<file path="src/rtl/maxnet_engine.sv">
// Fixed-point winner-take-all engine: loads N activations, applies lateral
// inhibition once per clock until at most one channel survives. Optional
// iteration limit is compiled in with MAXNET_TIMEOUT_EN.
module maxnet_engine #(
  parameter int N        = 4,
  parameter int WIDTH    = 16,
  parameter int FRAC     = 8,
  parameter int MAX_ITER = 255,
  parameter int CNT_W    = 8
) (
  input  logic                       clk,
  input  logic                       rst,
  input  logic                       start,
  input  logic [WIDTH-1:0]           eps,
  input  logic [N*WIDTH-1:0]         x_in,
  output logic                       busy,
  output logic                       done,
  output logic                       winner_valid,
  output logic [$clog2(N)-1:0]       winner_idx,
  output logic [WIDTH-1:0]           winner_val,
  output logic [CNT_W-1:0]           iter_count,
  output logic                       timeout
);
  localparam int IDX_W  = $clog2(N);
  localparam int SUM_W  = WIDTH + $clog2(N);
  localparam int PROD_W = WIDTH + SUM_W;

  // Handshake: start is a one-cycle request honoured only while busy=0;
  // done stays high until the next accepted start or rst.
  typedef enum logic [1:0] {S_IDLE, S_ITER, S_DONE} state_t;

  state_t             state_q, state_d;
  logic [WIDTH-1:0]   x_q [N];
  logic [WIDTH-1:0]   x_d [N];
  logic [WIDTH-1:0]   x_upd [N];
  logic [WIDTH-1:0]   eps_q, eps_d;
  logic [CNT_W-1:0]   cnt_q, cnt_d;
  logic               wv_q, wv_d;
  logic [IDX_W-1:0]   widx_q, widx_d;
  logic [WIDTH-1:0]   wval_q, wval_d;

  logic [SUM_W-1:0]   total;
  logic [IDX_W:0]     nz_cnt;
  logic [IDX_W-1:0]   sole_idx, max_idx;
  logic [WIDTH-1:0]   sole_val, max_val;
  logic [SUM_W-1:0]   others [N];
  logic [PROD_W-1:0]  p_shr [N];

  generate
    if (CNT_W < $clog2(MAX_ITER + 1)) begin : g_cnt_w_too_small
    end
  endgenerate

  always_comb begin
    total    = '0;
    nz_cnt   = '0;
    sole_idx = '0;
    sole_val = '0;
    max_idx  = '0;
    max_val  = x_q[0];
    for (int i = 0; i < N; i++) begin
      total  = total + SUM_W'(x_q[i]);
      nz_cnt = nz_cnt + {{IDX_W{1'b0}}, (x_q[i] != '0)};
      if (x_q[i] != '0) begin
        sole_idx = IDX_W'(i);
        sole_val = x_q[i];
      end
      // Strict compare keeps the lowest index on equal maxima.
      if (x_q[i] > max_val) begin
        max_idx = IDX_W'(i);
        max_val = x_q[i];
      end
    end
  end

  always_comb begin
    for (int i = 0; i < N; i++) begin
      others[i] = total - SUM_W'(x_q[i]);
      p_shr[i]  = (PROD_W'(eps_q) * PROD_W'(others[i])) >> FRAC;
      x_upd[i]  = (p_shr[i] >= PROD_W'(x_q[i])) ? '0 : x_q[i] - WIDTH'(p_shr[i]);
    end
  end

`ifdef MAXNET_TIMEOUT_EN
  logic to_q, to_d;
`endif

  always_comb begin
    state_d = state_q;
    x_d     = x_q;
    eps_d   = eps_q;
    cnt_d   = cnt_q;
    wv_d    = wv_q;
    widx_d  = widx_q;
    wval_d  = wval_q;
`ifdef MAXNET_TIMEOUT_EN
    to_d    = to_q;
`endif
    case (state_q)
      S_IDLE, S_DONE: begin
        if (start) begin
          for (int i = 0; i < N; i++) x_d[i] = x_in[i*WIDTH +: WIDTH];
          eps_d   = eps;
          cnt_d   = '0;
          wv_d    = 1'b0;
          widx_d  = '0;
          wval_d  = '0;
`ifdef MAXNET_TIMEOUT_EN
          to_d    = 1'b0;
`endif
          state_d = S_ITER;
        end
      end
      S_ITER: begin
        if (nz_cnt <= (IDX_W+1)'(1)) begin
          state_d = S_DONE;
          wv_d    = (nz_cnt == (IDX_W+1)'(1));
          widx_d  = sole_idx;
          wval_d  = sole_val;
        end
`ifdef MAXNET_TIMEOUT_EN
        else if (cnt_q == CNT_W'(MAX_ITER)) begin
          state_d = S_DONE;
          to_d    = 1'b1;
          wv_d    = 1'b0;
          widx_d  = max_idx;
          wval_d  = max_val;
        end
`endif
        else begin
          x_d   = x_upd;
          cnt_d = cnt_q + CNT_W'(1);
        end
      end
      default: state_d = S_IDLE;
    endcase
  end

  always_ff @(posedge clk) begin
    if (rst) begin
      state_q <= S_IDLE;
      for (int i = 0; i < N; i++) x_q[i] <= '0;
      eps_q   <= '0;
      cnt_q   <= '0;
      wv_q    <= 1'b0;
      widx_q  <= '0;
      wval_q  <= '0;
    end else begin
      state_q <= state_d;
      x_q     <= x_d;
      eps_q   <= eps_d;
      cnt_q   <= cnt_d;
      wv_q    <= wv_d;
      widx_q  <= widx_d;
      wval_q  <= wval_d;
    end
  end

`ifdef MAXNET_TIMEOUT_EN
  always_ff @(posedge clk) begin
    if (rst) to_q <= 1'b0;
    else     to_q <= to_d;
  end
  assign timeout = to_q;
`else
  assign timeout = 1'b0;
`endif

  assign busy         = (state_q == S_ITER);
  assign done         = (state_q == S_DONE);
  assign winner_valid = wv_q;
  assign winner_idx   = widx_q;
  assign winner_val   = wval_q;
  assign iter_count   = cnt_q;
endmodule
</file>
<file path="config.mk">
export PLATFORM = asap7
export DESIGN_NAME = maxnet_engine
export DESIGN_NICKNAME = d
export VERILOG_FILES = /design/src/rtl/maxnet_engine.sv
export SDC_FILE = /design/constraint.sdc
export NUM_CORES = 2
export LEC_CHECK = 0
export BUFFER_PORTS_ARGS = -buffer_cell BUFx2_ASAP7_75t_R
export CAP_MARGIN = 20
export CORE_UTILIZATION = 60
export CORNER = BC
export DETAILED_ROUTE_END_ITERATION = 16
export PLACE_DENSITY = 0.8
export SYNTH_ARGS = -nofsm -noshare
export SYNTH_HDL_FRONTEND = slang
export SYNTH_SLANG_ARGS = --single-unit
</file>
<file path="constraint.sdc">
# times in ps, capacitances in fF
create_clock -name clk -period 3410 [get_ports clk]
set_clock_uncertainty 10 [all_clocks]
set_input_delay 341 -clock clk [delete_from_list [all_inputs] [get_ports clk]]
set_output_delay 341 -clock clk [all_outputs]
set_load 2 [all_outputs]
</file>
<file path="asap7_excerpts/config.mk">
# Some lines of asap7/config.mk
# A value set with ?= is a default, which the design's own settings replace.
export DONT_USE_CELLS          = *x1p*_ASAP7* *xp*_ASAP7*
export DONT_USE_CELLS          += SDF* ICG*
export IO_PLACER_H             ?= M4
export IO_PLACER_V             ?= M5
export MIN_ROUTING_LAYER       ?= M2
export MIN_CLK_ROUTING_LAYER   ?= M4
export MAX_ROUTING_LAYER       ?= M7
</file>
<file path="asap7_excerpts/tech.lef">
# Some lines of asap7/lef/asap7_tech_1x_201209.lef
LAYER M2
  TYPE ROUTING ;
  DIRECTION HORIZONTAL ;
  WIDTH 0.018 ;
  PITCH 0.045 0.036 ;
END M2
LAYER M3
  TYPE ROUTING ;
  DIRECTION VERTICAL ;
  PITCH 0.036 ;
  WIDTH 0.018 ;
END M3
LAYER M4
  TYPE ROUTING ;
  DIRECTION HORIZONTAL ;
  PITCH 0.048 ;
  WIDTH 0.024 ;
END M4
LAYER M5
  TYPE ROUTING ;
  DIRECTION VERTICAL ;
  PITCH 0.048 ;
  WIDTH 0.024 ;
END M5
LAYER M6
  TYPE ROUTING ;
  DIRECTION HORIZONTAL ;
  PITCH 0.064 ;
  WIDTH 0.032 ;
END M6
LAYER M7
  TYPE ROUTING ;
  DIRECTION VERTICAL ;
  PITCH 0.064 ;
  WIDTH 0.032 ;
  TYPE ROUTING ;
  DIRECTION VERTICAL ;
END M7
# Some lines of asap7/lef/asap7sc7p5t_28_R_1x_220121a.lef
SITE asap7sc7p5t
  CLASS CORE ;
  SIZE 0.054 BY 0.270 ;
END asap7sc7p5t
</file>
<file path="asap7_excerpts/setRC.tcl">
# Some lines of asap7/setRC.tcl
# kohm/um and fF/um, for estimates until the routed wires are extracted.
set_layer_rc -layer M2 -resistance 4.62311E-02 -capacitance 1.84542E-01
set_layer_rc -layer M3 -resistance 3.63251E-02 -capacitance 1.53955E-01
set_layer_rc -layer M4 -resistance 2.03083E-02 -capacitance 1.89434E-01
set_layer_rc -layer M5 -resistance 1.93005E-02 -capacitance 1.71593E-01
set_layer_rc -layer M6 -resistance 1.18619E-02 -capacitance 1.76146E-01
set_layer_rc -layer M7 -resistance 1.25311E-02 -capacitance 1.47030E-01
set_wire_rc -signal -resistance 3.23151E-02 -capacitance 1.73323E-01
set_wire_rc -clock -resistance 5.13971E-02 -capacitance 1.44549E-01
</file>
<file path="asap7_excerpts/cells.lib">
/* An excerpt, not the whole library; the values are those that the flow read. Cells: for some kinds
   of gate, the type with the most total area after synthesis. Some cells of the worst setup path
   after synthesis are included. Some of that path's arcs have their delay table, in full. Where
   several tables fit an arc's edges, the slowest sets its delay; tables that set no delay on this
   path are left out. All files have the units and conditions of the first. Other cells, attributes
   and tables are omitted. */
/* asap7/lib/NLDM/asap7sc7p5t_AO_RVT_FF_nldm_211120.lib.gz */
library (asap7sc7p5t_AO_RVT_FF_nldm_211120) {
  delay_model : table_lookup;
  capacitive_load_unit (1,ff);
  leakage_power_unit : "1pW";
  time_unit : "1ps";
  voltage_unit : "1V";
  nom_temperature : 0;
  nom_voltage : 0.77;
  operating_conditions (PVT_0P77V_0C) {
    process : 1;
    temperature : 0;
    voltage : 0.77;
  }
  lu_table_template (delay_template_7x7_x1) {
    variable_1 : input_net_transition;
    variable_2 : total_output_net_capacitance;
  }
  cell (AO32x2_ASAP7_75t_R) {
    area : 0.13122;
    pin (Y) {
      direction : output;
      function : "(A1 * A2 * A3) + (B1 * B2)";
      timing () {
        related_pin : "A3";
        timing_sense : positive_unate;
        timing_type : combinational;
        when : "(A1 * A2 * !B1 * !B2)";
        cell_rise (delay_template_7x7_x1) {
          index_1 ("5, 10, 20, 40, 80, 160, 320");
          index_2 ("1.44, 2.88, 5.76, 11.52, 23.04, 46.08, 92.16");
          values ( \
            "21.0673, 23.9429, 28.736, 37.0907, 52.6602, 83.1325, 143.835", \
            "21.8023, 24.6861, 29.4702, 37.8211, 53.4022, 83.8771, 144.582", \
            "23.128, 26.0071, 30.7904, 39.133, 54.7034, 85.1796, 145.884", \
            "25.2243, 28.1367, 32.9186, 41.3032, 56.8873, 87.3667, 148.066", \
            "28.528, 31.5305, 36.444, 44.884, 60.57, 91.1055, 151.828", \
            "32.7503, 35.8882, 40.9344, 49.5527, 65.2804, 95.9359, 156.623", \
            "37.1545, 40.6041, 46.0113, 54.8575, 70.773, 101.368, 162.143" \
          );
        }
      }
    }
    pin (A1) {
      direction : input;
      capacitance : 0.561922;
    }
    pin (A2) {
      direction : input;
      capacitance : 0.469544;
    }
    pin (A3) {
      direction : input;
      capacitance : 0.517215;
    }
    pin (B1) {
      direction : input;
      capacitance : 0.487359;
    }
    pin (B2) {
      direction : input;
      capacitance : 0.443631;
    }
  }
}
/* asap7/lib/NLDM/asap7sc7p5t_INVBUF_RVT_FF_nldm_220122.lib.gz */
library (asap7sc7p5t_INVBUF_RVT_FF_nldm_211120) {
  cell (INVx1_ASAP7_75t_R) {
    area : 0.04374;
    leakage_power () {
      value : 32.6162;
    }
    pin (Y) {
      direction : output;
      function : "!A";
    }
    pin (A) {
      direction : input;
      capacitance : 0.683716;
    }
  }
}
/* asap7/lib/NLDM/asap7sc7p5t_SIMPLE_RVT_FF_nldm_211120.lib.gz */
library (asap7sc7p5t_SIMPLE_RVT_FF_nldm_250407) {
  lu_table_template (delay_template_7x7) {
    variable_1 : input_net_transition;
    variable_2 : total_output_net_capacitance;
  }
  cell (AND5x2_ASAP7_75t_R) {
    area : 0.2916;
    pin (Y) {
      direction : output;
      function : "(A * B * C * D * E)";
      timing () {
        related_pin : "E";
        timing_sense : positive_unate;
        timing_type : combinational;
        cell_rise (delay_template_7x7) {
          index_1 ("5, 10, 20, 40, 80, 160, 320");
          index_2 ("5.76, 11.52, 23.04, 46.08, 92.16, 184.32, 368.64");
          values ( \
            "35.9003, 44.987, 61.1572, 91.8857, 152.695, 274.155, 516.956", \
            "36.7176, 45.8078, 61.9676, 92.703, 153.517, 274.996, 517.848", \
            "37.9501, 47.04, 63.2101, 93.9456, 154.758, 276.242, 519.095", \
            "39.7124, 48.8193, 65.0136, 95.7728, 156.586, 278.061, 520.869", \
            "41.7991, 51.0256, 67.3478, 98.1788, 159.009, 280.44, 523.337", \
            "43.8943, 53.3024, 69.7457, 100.691, 161.687, 283.104, 525.983", \
            "44.7968, 54.7121, 71.6465, 102.9, 163.937, 285.655, 528.368" \
          );
        }
      }
    }
    pin (A) {
      direction : input;
      capacitance : 1.08663;
    }
    pin (B) {
      direction : input;
      capacitance : 1.0386;
    }
    pin (C) {
      direction : input;
      capacitance : 1.07039;
    }
    pin (D) {
      direction : input;
      capacitance : 1.03709;
    }
    pin (E) {
      direction : input;
      capacitance : 1.02537;
    }
  }
  cell (FAx1_ASAP7_75t_R) {
    area : 0.20412;
    cell_leakage_power : 145.43;
    leakage_power () {
      value : 145.43;
    }
    pin (CON) {
      direction : output;
      function : "(!A * !B) + (!A * !CI) + (!B * !CI)";
    }
    pin (SN) {
      direction : output;
      function : "(A * B * !CI) + (A * !B * CI) + (!A * B * CI) + (!A * !B * !CI)";
    }
    pin (A) {
      direction : input;
      capacitance : 2.04328;
    }
    pin (B) {
      direction : input;
      capacitance : 2.24198;
    }
    pin (CI) {
      direction : input;
      capacitance : 1.65129;
    }
  }
  cell (NOR2x1_ASAP7_75t_R) {
    area : 0.08748;
    cell_leakage_power : 45.8729;
    leakage_power () {
      value : 45.8729;
    }
    pin (Y) {
      direction : output;
      function : "(!A * !B)";
    }
    pin (A) {
      direction : input;
      capacitance : 1.08944;
    }
    pin (B) {
      direction : input;
      capacitance : 1.10419;
    }
  }
  cell (XNOR2x2_ASAP7_75t_R) {
    area : 0.16038;
    cell_leakage_power : 154.365;
    leakage_power () {
      value : 154.365;
    }
    pin (Y) {
      direction : output;
      function : "(A * B) + (!A * !B)";
      timing () {
        related_pin : "B";
        timing_sense : negative_unate;
        timing_type : combinational;
        when : "!A";
        cell_fall (delay_template_7x7) {
          index_1 ("5, 10, 20, 40, 80, 160, 320");
          index_2 ("1.44, 2.88, 5.76, 11.52, 23.04, 46.08, 92.16");
          values ( \
            "24.56, 27.1547, 31.4057, 38.8004, 52.5193, 79.3931, 132.907", \
            "25.7601, 28.3497, 32.6001, 39.9901, 53.7281, 80.5736, 134.113", \
            "27.6704, 30.2613, 34.5213, 41.9206, 55.6373, 82.525, 136.033", \
            "30.3133, 32.8804, 37.1038, 44.4967, 58.2212, 85.0833, 138.608", \
            "34.0129, 36.5606, 40.8017, 48.1692, 61.8567, 88.7215, 142.259", \
            "38.8308, 41.4018, 45.6585, 53.0398, 66.7461, 93.5975, 147.034", \
            "44.7823, 47.3656, 51.6344, 59.0338, 72.7726, 99.6366, 153.142" \
          );
        }
      }
    }
    pin (A) {
      direction : input;
      capacitance : 1.08224;
    }
    pin (B) {
      direction : input;
      capacitance : 1.01434;
    }
  }
}
</file>
The excerpt's cells in the synthesized netlist
instances and area
  cell type                      number  area of all instances (um^2)
  FAx1                           893     182.279
  XNOR2x2                        481     77.143
  NOR2x1                         839     73.396
  INVx1                          1531    66.966
  AND5x2                         2       0.583
  AO32x2                         1       0.131
  types not in the excerpt (48)  3260    364.558
  total                          7007    765.056

Slew, load and delay along the worst setup path after synthesis
No wires, ideal clock.

start of the path
  path type = reg-to-reg
  clock arrival at the launching flip-flop = 0.0 ps

arc by arc
  cell type          arc        edges         input slew (ps)  fanout  load (fF)  cell delay (ps)  output arrival (ps)
  DFFHQNx1           CLK -> QN  rise -> fall  0.0              7       4.40       44.7             44.7
  INVx1              A -> Y     fall -> rise  31.9             4       6.74       30.4             75.1
  FAx1               A -> SN    rise -> fall  45.0             2       3.16       66.9             142.0
  FAx1               B -> CON   fall -> rise  54.0             4       4.07       47.2             189.2
  FAx1               CON -> SN  rise -> fall  67.2             4       2.76       28.3             217.4
  AND2x2             A -> Y     fall -> fall  49.9             4       3.46       30.1             247.6
  FAx1               CI -> CON  fall -> rise  13.3             3       3.53       30.9             278.4
  XOR2x2             B -> Y     rise -> rise  62.4             1       1.01       35.6             314.1
  XNOR2x2            B -> Y     rise -> fall  8.7              6       8.38       35.7             349.7
  INVx1              A -> Y     fall -> rise  25.4             1       1.65       13.3             363.0
  FAx1               CI -> CON  rise -> fall  16.3             4       3.96       27.8             390.8
  FAx1               B -> CON   fall -> rise  47.3             2       2.92       39.2             430.0
  [... 29 more ...]  -          -             -                -       -          -                -
  BUFx2              A -> Y     fall -> fall  21.6             7       5.04       23.6             1028.3
  AND2x2             B -> Y     fall -> fall  15.8             8       5.93       23.7             1052.0
  OR3x1              C -> Y     fall -> fall  18.0             1       0.65       21.7             1073.7
  OA33x2             B3 -> Y    fall -> fall  8.3              3       2.54       28.3             1102.0
  NAND3x1            C -> Y     fall -> rise  15.0             3       3.22       21.2             1123.2
  AO31x2             A2 -> Y    rise -> rise  31.4             1       0.52       18.6             1141.8
  AND5x1             D -> Y     rise -> rise  7.1              3       2.24       33.5             1175.3
  OR2x2              A -> Y     rise -> rise  21.0             2       1.10       18.4             1193.8
  AND5x1             C -> Y     rise -> rise  7.2              1       1.03       29.3             1223.1
  AND5x2             E -> Y     rise -> rise  14.1             7       4.29       34.9             1258.0
  AND4x1             C -> Y     rise -> rise  20.5             4       2.38       29.5             1287.5
  AO32x2             A3 -> Y    rise -> rise  20.3             1       0.62       21.5             1309.0

end of the path
  arrival = 1309.0 ps
  data required time = 3384.7 ps
  path slack = 2075.7 ps

==> qor.yml <==
routing:
  drc: 0
  dr.pass1.iters: 5
  via_per_inst: 8.05
  routed_wl_mm: 19.4
  wl_per_cell_microns: 2.73
  drt_iter0_markers: 1488
  drt.antenna.violating_nets: 0
  vias: 57400
setup_path:
  cp_data_arrival_time_ps: 1545
  critPathTopFamily: "adder cells"
  end_kind: "flop"
  crit_start: "x_q[1]$_SDFFE_PP0P_"
  path_buf_inv: 8
  crit_top_cell: "FAx1"
  crit_path_end: "x_q[36]$_SDFFE_PP0P_"
  worstPathRequired_ps: 3436
  cp_slowest_cell: "FAx1"
  critical_path_depth: 42
  reg2reg_to: "x_q[36]$_SDFFE_PP0P_"
  r2r-start: "x_q[1]$_SDFFE_PP0P_"
  worstSetupStartpointType: "flop"
  worstPathMaxFanout: 16
  path_class: "flop to flop"
  rr_worst_depth: 42
  critPathMaxStageDelay_ps: 173
  regToRegSetupSlack_ps: 1891
place:
  place.port_buffers: 111
  place.gp.congestion: 0.685
  dpl.hpwl_mm: 15.5
  placed_area_sq_um: 758
  place_inst: 7107
synth:
  synth_seq_cells: 109
  synth_area_sq_um: 765
  yosysTopAreaCell: "FAx1"
  synth_top_area_share_pct: 23.8
  syn_avg_cell_area_sq_um: 0.109
  yosysMostFrequentCell: "INVx1"
  synthArstFlopShare_pct: 0
  yosys_warnings: 1
  synth_cell_types: 54
  synth_common_cells: "INVx1, FAx1, NOR2x1"
  yosysSeqAreaShare_pct: 4.15
  synth_fp_nets: 7983
  synth_top_flop_cell: "DFFHQNx1"
  synthCells: 7007
  ys_top_cells_by_area: "FAx1, XNOR2x2, NOR2x1, INVx1, OR2x2"
timing:
  finalMaxSlewViolations: 0
  holdWs_ps: 38.7
  setup_viol: 0
  setup_tns_ps: 0
  fin_crit_ps: 1519
  hold_viol: 0
  tightest_slew_ps: 275
  fmax_mhz: 658
  relSlewSlack_pct: 13.9
  rsz0062_at_grt: "false"
  finalCritPeriodShare_pct: 44.6
clock_network:
  cts_buffers: 9
  cts.sink_count: 109
  clock_latency_ps: 51
  cts-htree-levels: 3
  cts_root_buf: "BUFx8"
  clk_pin_slew_worst_paths_ps: 19
  ctsResizeCount: 0
  cts_hold_buf: 0
  post-cts-setup-buffer-count: 0
  cts_tree: "done"
  cts_buffer_depth: 2
cells_and_area:
  area_growth_syn_to_layout_pct: -0.484
  fin_area_sq_um: 761
  register_area_sq_um: 32.0
  fin_cells: 7123
  drive_above_1_share_pct: 32.2
  diodes: 0
  layout.nets: 7766
  multiInputGateArea_sq_um: 639
  fill_cells: 6494
floorplanning:
  ios: 113
  die_h_microns: 37.7
  start_util_pct: 60.7
  core_sq_mm: 0.00126
  row_count: 131
  die_w_microns: 37.7
  die-area_sq_mm: 0.00142
global_routing:
  grt_pass1_vias: 54200
  grt_start_max_net_pins: 62
  grt_pass1_wl_mm: 29.4
  grt_overflow: 0
  grt_usage_pct: 16.3
outcome:
  status: "completed"
worst_hold_path:
  hold_path.class: "flop to flop"
  worstHoldStart: "winner_val[6]$_SDFFE_PP0P_"
job:
  max-cap-violations: 0
-- layout make-up --
type	count	area share [%]
multi-input combinational	4990	83.9
tap	328	1.26
sequential	109	4.21
timing repair buffer	146	1.46
clock buffer	11	0.274
clock inverter	5	0.113
inverter	1533	8.81
tie	1	0.00575
-- worst register-to-register path: cells and delay by family (launching register included) --
family | cells | stage delay, ps
adder cells (fa/ha/maj) | 18 | 770
XOR/XNOR | 2 | 69
AO/OA/AOI/OAI | 7 | 208
buffers and inverters | 8 | 160
flip-flops | 1 | 53
AND/OR/NAND/NOR | 7 | 239
-- through the flow --
step | utilization (%) | setup slack, ps
CTS | 60.4 | 1909
floorplan | - | 2076
global placement | 60.2 | 1924
finish | 60.4 | 1891
global route | 60.4 | 1855
detailed placement | 60.2 | 1910
-- per-layer routing --
layer	track usage (%)	wire length [microns]	vias up
M7	0.264	43	-
M2	33.5	5260	32500
M4	4.17	2870	603
M3	35.9	10200	4940
M5	5.31	1040	36
M6	0.0605	20	14
M1	-	-	19300
-- worst min-delay path by stage --
stage / cells after the start / end / slack (ps)
finish: 2 / winner_val[6]$_SDFFE_PP0P_ / 39
global route: 2 / winner_val[6]$_SDFFE_PP0P_ / 40
CTS: 2 / iter_count[6]$_SDFFE_PP0P_ / 38
detailed placement: 2 / iter_count[6]$_SDFFE_PP0P_ / 38
global placement: 2 / iter_count[6]$_SDFFE_PP0P_ / 37
floorplan: 2 / iter_count[6]$_SDFFE_PP0P_ / 36
-- layout by cell type (no fill, tap or decap), types with 19 or more instances in the layout --
cell type,netlist,final
OA211x2,90,90
AO21x1,212,212
OAI22x1,51,51
OA31x2,32,32
NOR2x1,839,839
AOI21x1,78,78
BUFx3,4,35
OR2x2,407,407
XNOR2x2,481,481
INVx1,1531,1531
AND5x1,30,30
FAx1,893,893
XOR2x2,196,196
AO221x1,39,39
AND2x2,313,313
AO32x1,36,36
AOI211x1,28,28
MAJx2,224,224
DFFHQNx1,109,93
BUFx2,365,112
AO211x2,19,19
OR3x1,182,182
OA21x2,169,169
NAND2x1,205,205
AND4x1,64,64
OR4x1,67,67
OAI21x1,47,47
AND3x1,134,134
OA22x2,24,24
-- logic make-up (layout without fill, tap and decap cells) --
kind of cell	after synthesis	count (layout)	synth area share (%)
flops	109	109	4.15
fa+ha+maj	1117	1117	27.7
buf+inv	1907	1695	12.4
compound gates	902	902	14.6
xor+xnor	680	680	14.3
other cells	1	1	0.00572
simple gates	2291	2291	27.0
-- sequential cells by signal, indices dropped and copies added (netlist names) --
name          flops
eps_q            16
iter_count        8
state_q           2
winner_idx        2
winner_val       16
winner_valid      1
x_q              64
Power is not shown: default switching activity piles up to over one toggle a cycle in this logic, so the estimate is an artifact.
